--- src/rtl/apix_link_core.sv ---
// APIX-style pixel link: framed serial transmitter with one-deep holding register,
// plus a strobe-sampled receiver with parity/stop checking and a stall timeout.
//
// TX state | meaning
// ---------+--------------------------------------------
// TX_IDLE  | line idle, data=0 clk=0, holding empty
// TX_BUSY  | a 27-bit frame is being shifted out
//
// RX state | meaning
// ---------+--------------------------------------------
// RX_IDLE  | waiting for a sampled 1 (start bit)
// RX_DATA  | collecting 24 pixel bits, MSB first
// RX_PAR   | next sample is the even-parity bit
// RX_STOP  | next sample is the stop bit; frame verdict
module apix_link_core #(
    parameter int BIT_CYCLES = 2,
    parameter int RX_TIMEOUT = 8
) (
    input  logic        clk,
    input  logic        rst,
    input  logic [23:0] pixel_data_in,
    input  logic        pixel_valid,
    output logic        pixel_ready,
    output logic        tx_overflow,
    output logic        apix_data,
    output logic        apix_clk,
    input  logic        apix_data_in,
    input  logic        apix_clk_in,
    output logic [23:0] pixel_data_out,
    output logic        pixel_out_valid,
    output logic        error_flag
);

    localparam int PW = $clog2(BIT_CYCLES);
    localparam int TW = $clog2(RX_TIMEOUT + 1);
    localparam logic [PW-1:0] PH_LAST  = PW'(BIT_CYCLES - 1);
    localparam logic [PW-1:0] PH_HALF  = PW'(BIT_CYCLES / 2);
    localparam logic [4:0]    LAST_BIT = 5'd26;
    localparam logic [TW-1:0] TO_LOAD  = TW'(RX_TIMEOUT - 1);

    typedef enum logic {TX_IDLE, TX_BUSY} tx_state_e;
    typedef enum logic [1:0] {RX_IDLE, RX_DATA, RX_PAR, RX_STOP} rx_state_e;

    tx_state_e   tx_state_q, tx_state_d;
    logic [PW-1:0] ph_q, ph_d, ph_dec;
    logic [4:0]  bits_q, bits_d;
    logic [26:0] sreg_q, sreg_d;
    logic        aclk_q, aclk_d;
    logic        hold_full_q, hold_full_d;
    logic [23:0] hold_q, hold_d;
    logic        ovf_q, ovf_d;
    logic        bit_end, frame_end, start_new;
    logic [23:0] start_pix;

    // Phase and bit counters both count down; a frame ends when both hit zero.
    assign bit_end   = (tx_state_q == TX_BUSY) && (ph_q == '0);
    assign frame_end = bit_end && (bits_q == '0);
    assign start_new = ((tx_state_q == TX_IDLE) && pixel_valid) ||
                       (frame_end && (hold_full_q || pixel_valid));
    assign start_pix = (frame_end && hold_full_q) ? hold_q : pixel_data_in;
    assign ph_dec    = ph_q - PW'(1);

    always_ff @(posedge clk) begin
        if (rst) tx_state_q <= TX_IDLE;
        else     tx_state_q <= tx_state_d;
    end

    always_comb begin
        tx_state_d = tx_state_q;
        case (tx_state_q)
            TX_IDLE: if (pixel_valid) tx_state_d = TX_BUSY;
            TX_BUSY: if (frame_end && !start_new) tx_state_d = TX_IDLE;
        endcase
    end

    always_comb begin
        sreg_d      = sreg_q;
        ph_d        = ph_q;
        bits_d      = bits_q;
        aclk_d      = aclk_q;
        hold_full_d = hold_full_q;
        hold_d      = hold_q;
        ovf_d       = ovf_q;
        if (start_new) begin
            sreg_d = {1'b1, start_pix, ^start_pix, 1'b0};
            ph_d   = PH_LAST;
            bits_d = LAST_BIT;
            aclk_d = 1'b0;
        end else if (frame_end) begin
            sreg_d = '0;
            aclk_d = 1'b0;
        end else if (bit_end) begin
            sreg_d = {sreg_q[25:0], 1'b0};
            ph_d   = PH_LAST;
            bits_d = bits_q - 5'd1;
            aclk_d = 1'b0;
        end else if (tx_state_q == TX_BUSY) begin
            ph_d   = ph_dec;
            aclk_d = (ph_dec < PH_HALF);
        end
        if (frame_end && hold_full_q) hold_full_d = 1'b0;
        // A request on the final edge of an unheld frame was launched directly above.
        if ((tx_state_q == TX_BUSY) && pixel_valid && !(frame_end && !hold_full_q)) begin
            if (!hold_full_q || frame_end) begin
                hold_full_d = 1'b1;
                hold_d      = pixel_data_in;
            end else begin
                ovf_d = 1'b1;
            end
        end
    end

    always_ff @(posedge clk) begin
        if (rst) begin
            sreg_q      <= '0;
            ph_q        <= '0;
            bits_q      <= '0;
            aclk_q      <= 1'b0;
            hold_full_q <= 1'b0;
            hold_q      <= '0;
            ovf_q       <= 1'b0;
        end else begin
            sreg_q      <= sreg_d;
            ph_q        <= ph_d;
            bits_q      <= bits_d;
            aclk_q      <= aclk_d;
            hold_full_q <= hold_full_d;
            hold_q      <= hold_d;
            ovf_q       <= ovf_d;
        end
    end

    assign apix_data   = sreg_q[26];
    assign apix_clk    = aclk_q;
    assign pixel_ready = ~hold_full_q;
    assign tx_overflow = ovf_q;

    rx_state_e   rx_state_q, rx_state_d;
    logic        clk_prev_q;
    logic [4:0]  cnt_q, cnt_d;
    logic [23:0] sh_q, sh_d;
    logic        par_q, par_d;
    logic [TW-1:0] to_q, to_d;
    logic [23:0] pdo_q, pdo_d;
    logic        vld_q, vld_d;
    logic        err_q, err_d;
    logic        rise, timeout;

    assign rise    = apix_clk_in & ~clk_prev_q;
    assign timeout = (rx_state_q != RX_IDLE) && !rise && (to_q == '0);

    always_ff @(posedge clk) begin
        if (rst) rx_state_q <= RX_IDLE;
        else     rx_state_q <= rx_state_d;
    end

    always_comb begin
        rx_state_d = rx_state_q;
        case (rx_state_q)
            RX_IDLE: if (rise && apix_data_in) rx_state_d = RX_DATA;
            RX_DATA: begin
                if (timeout)                     rx_state_d = RX_IDLE;
                else if (rise && (cnt_q == '0))  rx_state_d = RX_PAR;
            end
            RX_PAR: begin
                if (timeout)   rx_state_d = RX_IDLE;
                else if (rise) rx_state_d = RX_STOP;
            end
            RX_STOP: if (timeout || rise) rx_state_d = RX_IDLE;
        endcase
    end

    always_comb begin
        cnt_d = cnt_q;
        sh_d  = sh_q;
        par_d = par_q;
        to_d  = to_q;
        pdo_d = pdo_q;
        vld_d = 1'b0;
        err_d = err_q;
        if (rise)                                        to_d = TO_LOAD;
        else if ((rx_state_q != RX_IDLE) && (to_q != '0)) to_d = to_q - TW'(1);
        case (rx_state_q)
            RX_IDLE: if (rise && apix_data_in) cnt_d = 5'd23;
            RX_DATA: if (rise) begin
                sh_d  = {sh_q[22:0], apix_data_in};
                cnt_d = cnt_q - 5'd1;
            end
            RX_PAR: if (rise) par_d = apix_data_in;
            RX_STOP: if (rise) begin
                if ((par_q == ^sh_q) && !apix_data_in) begin
                    pdo_d = sh_q;
                    vld_d = 1'b1;
                    err_d = 1'b0;
                end else begin
                    err_d = 1'b1;
                end
            end
        endcase
        if (timeout) err_d = 1'b1;
    end

    always_ff @(posedge clk) begin
        if (rst) begin
            clk_prev_q <= 1'b0;
            cnt_q      <= '0;
            sh_q       <= '0;
            par_q      <= 1'b0;
            to_q       <= '0;
            pdo_q      <= '0;
            vld_q      <= 1'b0;
            err_q      <= 1'b0;
        end else begin
            clk_prev_q <= apix_clk_in;
            cnt_q      <= cnt_d;
            sh_q       <= sh_d;
            par_q      <= par_d;
            to_q       <= to_d;
            pdo_q      <= pdo_d;
            vld_q      <= vld_d;
            err_q      <= err_d;
        end
    end

    assign pixel_data_out  = pdo_q;
    assign pixel_out_valid = vld_q;
    assign error_flag      = err_q;

endmodule

--- config.mk ---
export PLATFORM = ihp-sg13g2
export DESIGN_NAME = apix_link_core
export DESIGN_NICKNAME = d
export VERILOG_FILES = /design/src/rtl/apix_link_core.sv
export SDC_FILE = /design/constraint.sdc
export NUM_CORES = 1
export LEC_CHECK = 0
export BUFFER_PORTS_ARGS = -buffer_cell sg13g2_buf_2
export CAP_MARGIN = 20
export CORE_ASPECT_RATIO = 1.75
export CORE_MARGIN = 24
export CORE_UTILIZATION = 25
export DETAILED_ROUTE_END_ITERATION = 10
export PLACE_DENSITY_LB_ADDON = 0.25
export SYNTH_ARGS = -nofsm -noshare
export SYNTH_HDL_FRONTEND = slang
export SYNTH_SLANG_ARGS = --single-unit
--- constraint.sdc ---
create_clock -name clk -period 2.04 [get_ports clk]
set_input_delay 0.102 -clock clk [delete_from_list [all_inputs] [get_ports clk]]
set_output_delay 0.102 -clock clk [all_outputs]
set_load 0.01 [all_outputs]
==> run metrics, run 1 <==
vias in the first global route=5419; setup violation total in the final timing report=0; P_sw=about 1.5 mW; most used flip-flop cell after synthesis=sg13g2_dfrbpq_1; Cells after Synth=694; post-cts resize count=0; class of the worst hold path=in2reg; clock tree buffer depth=3; net count reported at finish=995; result of the run=complete, but fails checks; final clock skew=0.0134 ns; Worst EP arrival=1.88 ns; count of different cell masters after synthesis=32; DR iter-0 viols=155; number of clock sinks=123; CP Capture Type=flop; fraction of power spent switching nets=17.3%; area added between synthesis and finish=32.9%; Crit path required time=2.21 ns; IR drop worst, VDD=0.00791 V; clock transition at the registers of the reported paths=around 0.020 ns; aggregate global-route resource usage=4.39%; number of top-level pins=59; DP HPWL=between 15 and 20 mm; vias per cell=5.15; worst setup path category=reg2reg; share of post-route cells with drive strength above 1=~17%; routed wire length=between 20 and 25 mm; worst hold path endpoint=tx_state_q; failing checks=fanout limit; Worst Tran Pin Value=0.397 ns; number of endpoints with negative hold slack in the final report=0; number of placement rows=76; Synth Warn #=1; number of iterations in the first detailed-routing pass=4; number of register bits inferred by synthesis=~120; total of hold buffers inserted after clock tree synthesis=25; Tmin final=1.71 ns; Die Span X=215 µm; final core utilization=33.8%; # H-tree levels=5; Routed Antenna Nets=0; final period utilization=84.0%; maximum net fanout on the critical path=8; Worst Reg2Reg Path Length in Cells=8; Initial Utilization=between 20% and 30%; Port Buffer Count=58; Die ar.=between 70000 and 80000 µm²; clock share of power=a little over half; logic gate share of total power=6.1%; synthesized area divided by synthesized cell count=17.5 µm²; overall power after layout=8.58 mW; worst-case setup margin in the final layout=approximately 0.33 ns; number of buffers created by CTS=49; total setup buffers inserted after CTS=0; wire length per cell=23.2 µm; die span in y=340 µm; DRC violations left=0; max-fanout violation count=1; Syn Std Cell Area=12200 µm²; CTS tree=built; Max Cap Viol=0; Max Fclk=0.584 GHz; PwrDens=531 nW/µm²; startpoint of the most critical hold path=pixel_valid; tap cell count=0; flop2flop setup slack=about 0.33 ns; global-route wire length before repair=35.9 mm; share of the yosys chip area belonging to registers=between 40 and 50%; worst slack, placed=0.309 ns; Clk Latency, worst-skew pair=about 0.30 ns; cell at the root of the clock tree=sg13g2_buf_16; sequential share of power=40.2%; commonest cells after routing, fill and taps aside=sg13g2_dfrbpq_1, sg13g2_tiehi, sg13g2_nand2_1, sg13g2_a21oi_1, sg13g2_xnor2_1; number of cells in the design after placement=890; antenna cells=0; RSZ-0062 raised after global routing=no; final number of max-transition violations=0; count of cells along the worst hold path=3; number of vias in the routed layout=approximately 5000; Worst setup SP type=flop; worst max-slew margin expressed relative to the limit=84.2%; capture instance of the worst register-to-register path=pixel_data_out[3]; final total negative setup slack=0 ns; internal portion of total power=7.10 mW; fin cells=969; final global-route overflow total=0; core region area=~48000 µm²; leakage=a little over 2000 nW; global placement routability congestion=0.472; largest net degree at the start of global routing=17; r2r startpoint=sh_q[4]; number of antenna violations at the first check in global routing=0
-- cell type report --
cell class / instances / area [µm²]
inverter: 8 / 43.5
multi-input combinational: 513 / 5510
fill: 3153 / 31700
clock buffer: 49 / 2220
clock inverter: 5 / 27.2
timing repair buffer: 148 / 1450
tie: 123 / 893
sequential: 123 / 6030
-- synthesized netlist by cell type (all sizes together), types with 3 or more instances --
cell type,number,area share (%)
inv,8,0.36
o21ai,10,0.75
a21oi,100,8.3
nand3,9,0.67
nand2b,6,0.45
mux2,49,7.4
xnor2,64,7.6
buf,49,4.8
nor3,15,1.3
nor2b,58,4.3
nor4,3,0.27
and2,3,0.22
nor2,26,1.6
xor2,10,1.2
a22oi,20,1.8
dfrbpq,123,50
nand2,132,8.5
-- state kept, by name, indices dropped and copies added, names as in the netlist, 2 cells and up --
| signal | count |
|---|---|
| sreg_q | 26 |
| hold_q | 24 |
| pixel_data_out | 24 |
| sh_q | 24 |
| bits_q | 5 |
| cnt_q | 5 |
| to_q | 4 |
| rx_state_q | 2 |
-- logic make-up (layout without fill, tap and decap cells) --
family | after synthesis | count (layout) | synth area share (%)
compound gates | 132 | 132 | 11.1
xor+xnor | 74 | 74 | 8.83
buf+inv | 57 | 210 | 5.17
flops | 123 | 123 | 49.5
mux | 49 | 49 | 7.39
other cells | 1 | 123 | 0.0596
simple gates | 258 | 258 | 17.9
-- through the flow --
stage / instance area [µm²] / hold WS [ns]
after global placement: 13500 / 0.274
after CTS: 16200 / 0.0197
after global routing: 16200 / 0.0352
final: 16200 / 0.0463
after floorplan: 13100 / 0.192
after detailed placement: 13500 / 0.276
-- per-layer routing --
metal	global-route usage (%)	routed length, µm
Metal4	0.0296	257
Metal5	0	2
Metal2	12.2	13900
Metal3	5.90	8330
-- power by group through the flow --
| stage | Clock (mW) | Sequential, mW | Combinational [mW] |
|---|---|---|---|
| after floorplan | 0 | 3.45 | 0.376 |
| after global placement | 0 | 3.47 | 0.498 |
| after detailed placement | 0 | 3.47 | 0.500 |
| after CTS | 4.69 | 3.45 | 0.531 |
| after global routing | 4.84 | 3.45 | 0.595 |
| final | 4.61 | 3.45 | 0.523 |
-- worst max-delay path, stage by stage, from the launching register on --
cell	delay, ns
sg13g2_dfrbpq_1	0.21
sg13g2_xor2_1	0.14
sg13g2_xnor2_1	0.14
sg13g2_xnor2_1	0.13
sg13g2_xnor2_1	0.15
sg13g2_xnor2_1	0.12
sg13g2_nor3_2	0.34
sg13g2_buf_8	0.19
sg13g2_mux2_2	0.18
-- how the worst max path moves through the flow --
stage | startpoint | to | slack, ns
floorplan | sh_q[9] | pixel_data_out[10] | 0.72
global placement | sh_q[2] | pixel_data_out[0] | 0.31
detailed placement | sh_q[3] | pixel_data_out[3] | 0.31
CTS | sh_q[3] | pixel_data_out[3] | 0.30
global route | sh_q[4] | pixel_data_out[3] | 0.20
finish | sh_q[4] | pixel_data_out[3] | 0.33
Note: power is estimated with default switching activity, not from simulation.
==> run 2: changes to the inputs <==
==> constraint.sdc (replaced) <==
create_clock -name clk -period 1.7 [get_ports clk]
set_input_delay 0.085 -clock clk [delete_from_list [all_inputs] [get_ports clk]]
set_output_delay 0.085 -clock clk [all_outputs]
set_load 0.01 [all_outputs]
==> run metrics, run 2 (same netlist as run 1, synthesis figures left out) <==
core region area=47800 µm² (unchanged); vias in the first global route=5343 (was 5419); IR drop worst, VDD=0.00698 V (was 0.00791 V); number of placement rows=76 (unchanged); number of top-level pins=59 (unchanged); final total negative setup slack=0 ns (unchanged); Initial Utilization=25.4% (unchanged); antenna cells=0 (unchanged); aggregate global-route resource usage=4.35% (was 4.39%); number of buffers created by CTS=49 (unchanged); post-route cell area=16300 µm² (was 16200 µm²); PwrDens=632 nW/µm² (was 531 nW/µm²); final number of max-transition violations=0 (unchanged); worst slack, placed=0.0988 ns (was 0.309 ns); clock transition at the registers of the reported paths=0.02 ns (about the same); Max Cap Viol=0 (unchanged); number of clock sinks=123 (unchanged); number of antenna violations at the first check in global routing=0 (unchanged); most frequent CP cell=sg13g2_xnor2_1 (unchanged); setup violation total in the final timing report=0 (unchanged); leakage=2070 nW (about the same); final period utilization=89.5% (was 84.0%); Tmin final=1.52 ns (was 1.71 ns); tap cell count=0 (unchanged); Die Span X=215 µm (unchanged); slowest cell delay on critical path=0.21 ns (was 0.34 ns); CTS tree=built (unchanged); # H-tree levels=5 (unchanged); Port Buffer Count=58 (unchanged); Crit path required time=1.87 ns (was 2.21 ns); most common cell after layout, fill and taps aside=sg13g2_tiehi; global placement routability congestion=0.467 (was 0.472); Metal4 wirelength from detailed routing=641 µm (was 257 µm); final clock skew=0.00386 ns (was 0.0134 ns); Die ar.=73000 µm² (unchanged); worst max-slew margin expressed relative to the limit=86.2% (was 84.2%); count of cells along the worst hold path=3 (unchanged); failing checks=fanout limit (unchanged); Max Fclk=0.657 GHz (was 0.584 GHz); worst setup path category=reg2reg (unchanged); vias per cell=5.11 (was 5.15); standard cell area after detailed placement=13600 µm² (was 13500 µm²); number of vias in the routed layout=4992 (was 4995); DRC violations left=0 (unchanged); net count reported at finish=1003 (was 995); Most flops, register=sreg_q (unchanged); max-fanout violation count=1 (unchanged); RSZ-0062 raised after global routing=no (unchanged); Worst EP arrival=1.69 ns (was 1.88 ns); post-route Metal2 wirelength=13.6 mm (was 13.9 mm); cell at the root of the clock tree=sg13g2_buf_16 (unchanged); flip-flop count of the largest register after layout=26 (unchanged); Clk Latency, worst-skew pair=0.29 ns (was 0.30 ns); worst-case setup margin in the final layout=0.178 ns (was 0.327 ns); commonest cells after routing, fill and taps aside=sg13g2_tiehi, sg13g2_dfrbpq_1, sg13g2_nand2_1, sg13g2_a21oi_1, sg13g2_buf_2 (was sg13g2_dfrbpq_1, sg13g2_tiehi, sg13g2_nand2_1, sg13g2_a21oi_1, sg13g2_xnor2_1); clock tree buffer depth=3 (unchanged); Routed Antenna Nets=0 (unchanged); DR iter-0 viols=166 (was 155); cells along the critical path=xnor2_1 > xnor2_1 > xnor2_1 > xnor2_1 > xnor2_1 > nor3_2 > buf_8 > buf_4 > mux2_1 (was xor2_1 > xnor2_1 > xnor2_1 > xnor2_1 > xnor2_1 > nor3_2 > buf_8 > mux2_2); Worst Reg2Reg Path Length in Cells=9 (was 8); share of post-route cells with drive strength above 1=18.4% (was 17.1%); routed wire length=22.5 mm (about the same); maximum net fanout on the critical path=8 (unchanged); standard cell with the maximum stage delay on the critical path=sg13g2_dfrbpq_1 (was sg13g2_nor3_2); die span in y=340 µm (unchanged); wire length on Metal3=8.23 mm (was 8.33 mm); number of endpoints with negative hold slack in the final report=0 (unchanged); result of the run=complete, but fails checks (unchanged); wire length per cell=23.0 µm (was 23.2 µm); class of the worst hold path=in2reg (unchanged); Worst setup SP type=flop (unchanged); number of iterations in the first detailed-routing pass=4 (unchanged); area added between synthesis and finish=34.2% (was 32.9%); DP HPWL=17.4 mm (was 17.6 mm); Worst Tran Pin Value=0.346 ns (was 0.397 ns); CP Capture Type=flop (unchanged); largest net degree at the start of global routing=17 (unchanged); global-route wire length before repair=35.7 mm (was 35.9 mm); final global-route overflow total=0 (unchanged)
==> run 2: cell count changes in the layout (fill, tap and decap cells not counted), sizes merged <==
cell,previous run,this run
dlygate4sd3,25,27
buf,172,178
==> run 2: worst max-delay path: cells and delay by family, from the launching register on <==
| kind | cells | cell delay, ns |
|---|---|---|
| AND/OR/NAND/NOR | 1 | 0.13 |
| XOR/XNOR | 5 | 0.66 |
| multiplexers | 1 | 0.16 |
| buffers and inverters | 2 | 0.24 |
| flip-flops | 1 | 0.21 |
==> run 2: per-stage QoR <==
step | util [%] | total power, mW | std cells | hold WS (ns)
final | 34.1 | 10.3 | 977 | 0.0397
after global routing | 34.1 | 10.7 | 977 | 0.0419
after CTS | 34.0 | 10.4 | 973 | 0.000887
after detailed placement | 28.4 | 4.77 | 893 | 0.262
after global placement | 28.4 | 4.77 | 893 | 0.257
after floorplan | - | 4.59 | 816 | 0.175
==> run 2: per-layer routing <==
metal / share of wire (%) / vias to the layer above / track usage (%)
Metal2: 61 / 2078 / 12.3
Metal5: 0 / - / 0
Metal4: 2.8 / 0 / 0
Metal3: 37 / 50 / 5.79
Metal1: - / 2864 / -
==> run 2: power breakdown <==
group	switching [mW]	internal, mW
sequential	0.0577	4.08
clock	1.36	4.17
combinational	0.360	0.281
total	1.78	8.53
==> run 2: final timing paths <==
path / startpoint / slack, ns / end
setup / recovery: sh_q[2] / 0.18 / pixel_data_out[22]
hold / removal: apix_data_in / 0.04 / sh_q[0]
setup reg to reg: sh_q[2] / 0.18 / pixel_data_out[22]
hold reg to reg: cnt_q[4] / 0.30 / cnt_q[4]
==> run 2: layout make-up <==
| class | instances | area (µm²) |
|---|---|---|
| clock buffers | 49 | 2220 |
| clock inverters | 5 | 27.2 |
| fillers | 3100 | 31500 |
| inverters | 8 | 43.5 |
| multi-input cells | 513 | 5510 |
| flip-flops and latches | 123 | 6030 |
| tie cells | 123 | 893 |
| repair buffers | 156 | 1600 |
==> run 2: timing repair <==
| action | CTS | global route |
|---|---|---|
| hold buffers | 26 | 1 |
| endpoints found under the hold margin | 26 | 1 |
| resized for setup | 0 | 4 |
| setup endpoints to repair | 0 | 20 |
| setup buffers | 0 | 3 |
==> run 3: changes to the inputs <==
==> constraint.sdc (replaced) <==
create_clock -name clk -period 1.6 [get_ports clk]
set_input_delay 0.08 -clock clk [delete_from_list [all_inputs] [get_ports clk]]
set_output_delay 0.08 -clock clk [all_outputs]
set_load 0.01 [all_outputs]
==> run metrics, run 3 (same netlist as run 1, synthesis figures left out) <==
wire length per cell=23.3 µm (was 23.0 µm); CTS tree=built (unchanged); failing checks=fanout limit (unchanged); flip-flop count of the largest register after layout=26 (unchanged); class of the worst hold path=in2reg (unchanged); leakage=2070 nW (about the same); worst hold path endpoint=tx_state_q (was sh_q[0]); vias per cell=5.15 (was 5.11); Tmin final=1.47 ns (was 1.52 ns); die span in y=340 µm (unchanged); DR iter-0 viols=207 (was 166); Worst EP arrival=1.63 ns (was 1.69 ns); final total negative setup slack=0 ns (unchanged); Most flops, register=sreg_q (unchanged); Routed Antenna Nets=0 (unchanged); Initial Utilization=25.4% (unchanged); r2r startpoint=sh_q[2] (unchanged); CP Capture Type=flop (unchanged); share of post-route cells with drive strength above 1=18.5% (was 18.4%); tap cell count=0 (unchanged); Worst setup SP type=flop (unchanged); Worst Tran Pin Value=0.363 ns (was 0.346 ns); number of vias in the routed layout=5052 (was 4992); count of cells along the worst hold path=3 (unchanged); aggregate global-route resource usage=4.39% (was 4.35%); max-fanout violation count=1 (unchanged); worst setup path category=reg2reg (unchanged); number of top-level pins=59 (unchanged); RSZ-0062 raised after global routing=no (unchanged); maximum net fanout on the critical path=7 (was 8); worst max-slew margin expressed relative to the limit=85.5% (was 86.2%); final clock skew=0.00438 ns (was 0.00386 ns); number of endpoints with negative hold slack in the final report=0 (unchanged); number of iterations in the first detailed-routing pass=4 (unchanged); DP HPWL=17.8 mm (was 17.4 mm); antenna cells=0 (unchanged); Die Span X=215 µm (unchanged); Max Fclk=0.683 GHz (was 0.657 GHz); number of buffers created by CTS=49 (unchanged); number of placement rows=76 (unchanged); IR drop worst, VDD=0.00991 V (was 0.00698 V); setup violation total in the final timing report=0 (unchanged); cell at the root of the clock tree=sg13g2_buf_16 (unchanged); final period utilization=91.6% (was 89.5%); number of antenna violations at the first check in global routing=0 (unchanged); final core utilization=34.3% (was 34.1%); Port Buffer Count=58 (unchanged); global placement routability congestion=0.469 (was 0.467); area added between synthesis and finish=34.7% (was 34.2%); Clk Latency, worst-skew pair=0.29 ns (about the same); final number of max-transition violations=0 (unchanged); commonest cells after routing, fill and taps aside=sg13g2_tiehi, sg13g2_dfrbpq_1, sg13g2_nand2_1, sg13g2_a21oi_1, sg13g2_buf_2 (unchanged); Worst Reg2Reg Path Length in Cells=9 (unchanged); DRC violations left=0 (unchanged); routed wire length=22.8 mm (was 22.5 mm); fin cells=981 (was 977); vias in the first global route=5434 (was 5343); Max Cap Viol=0 (unchanged); PwrDens=670 nW/µm² (was 632 nW/µm²); worst slack, placed=0.0470 ns (was 0.0988 ns); most common cell after layout, fill and taps aside=sg13g2_tiehi (unchanged); global-route wire length before repair=36.1 mm (was 35.7 mm); Crit path required time=1.77 ns (was 1.87 ns); result of the run=complete, but fails checks (unchanged); capture instance of the worst register-to-register path=pixel_data_out[8] (was pixel_data_out[22]); core region area=47800 µm² (unchanged); Die ar.=73000 µm² (unchanged); net count reported at finish=1007 (was 1003); worst-case setup margin in the final layout=0.135 ns (was 0.178 ns); final global-route overflow total=0 (unchanged); number of clock sinks=123 (unchanged); clock transition at the registers of the reported paths=0.02 ns (about the same); # H-tree levels=5 (unchanged); clock tree buffer depth=3 (unchanged); number of cells in the design after placement=900 (was 893); flop2flop setup slack=0.13 ns (was 0.18 ns); largest net degree at the start of global routing=17 (unchanged); startpoint of the most critical hold path=pixel_valid (was apix_data_in)
## run 3: cell types whose count changed in the layout (fill, tap and decap cells not counted)
cell | before | now
sg13g2_buf_2 | 68 | 65
sg13g2_dfrbpq_2 | 2 | 1
sg13g2_buf_8 | 5 | 7
sg13g2_dfrbpq_1 | 121 | 122
sg13g2_dlygate4sd3_1 | 27 | 26
sg13g2_buf_1 | 53 | 56
sg13g2_buf_4 | 3 | 6
## run 3: worst max-delay path, stage by stage (launching register included)
cell and delay (ns):
sg13g2_dfrbpq_1 0.21, sg13g2_xnor2_1 0.14, sg13g2_xnor2_1 0.14, sg13g2_xnor2_1 0.12, sg13g2_xnor2_1 0.12, sg13g2_xnor2_1 0.10
sg13g2_nor3_2 0.13, sg13g2_buf_8 0.12, sg13g2_buf_1 0.10, sg13g2_mux2_1 0.16
## run 3: routing by layer
metal | up-vias | GRT usage [%] | wire [µm]
Metal1 | 2873 | - | -
Metal2 | 2150 | 12.3 | 14400
Metal3 | 29 | 5.89 | 8370
Metal4 | 0 | 0 | 116
Metal5 | - | 0 | 0
## run 3: how the worst max path moves through the flow
stage	start	endpoint	slack (ns)	cells after the start
finish	sh_q[2]	pixel_data_out[8]	0.13	9
global route	sh_q[2]	pixel_data_out[10]	0.00009	9
CTS	sh_q[20]	pixel_data_out[16]	0.03	9
detailed placement	sh_q[20]	pixel_data_out[19]	0.05	9
global placement	sh_q[20]	pixel_data_out[21]	0.06	9
floorplan	sh_q[9]	pixel_data_out[10]	0.28	9
## run 3: what timing repair did
| action | 4_1_cts | 5_1_grt |
|---|---|---|
| hold buffers | 26 | 0 |
| setup buffers | 0 | 1 |
| endpoints found under the setup margin | 0 | 15 |
| endpoints found under the hold margin | 26 | 0 |
| gates resized for setup | 0 | 4 |
## run 3: cell type report
class / count / area, µm²
Timing Repair Buffer: 160 / 1670
Fill cell: 3102 / 31500
Clock buffer: 49 / 2220
Multi-Input combinational cell: 513 / 5510
Clock inverter: 5 / 27.2
Sequential cell: 123 / 6030
Inverter: 8 / 43.5
Tie cell: 123 / 893
## run 3: power breakdown
part | switching [mW] | internal [mW] | total, mW
clock network | 1.45 | 4.43 | 5.89
registers | 0.0640 | 4.33 | 4.40
logic | 0.391 | 0.302 | 0.693
## run 3: metrics by stage
step | total power [mW] | hold slack, ns | cell area (µm²)
floorplan | 4.88 | 0.170 | 13100
global route | 11.4 | 0.0195 | 16400
CTS | 11.1 | 0.0121 | 16400
finish | 11.0 | 0.0419 | 16400
global placement | 5.08 | 0.257 | 13700
detailed placement | 5.08 | 0.252 | 13700
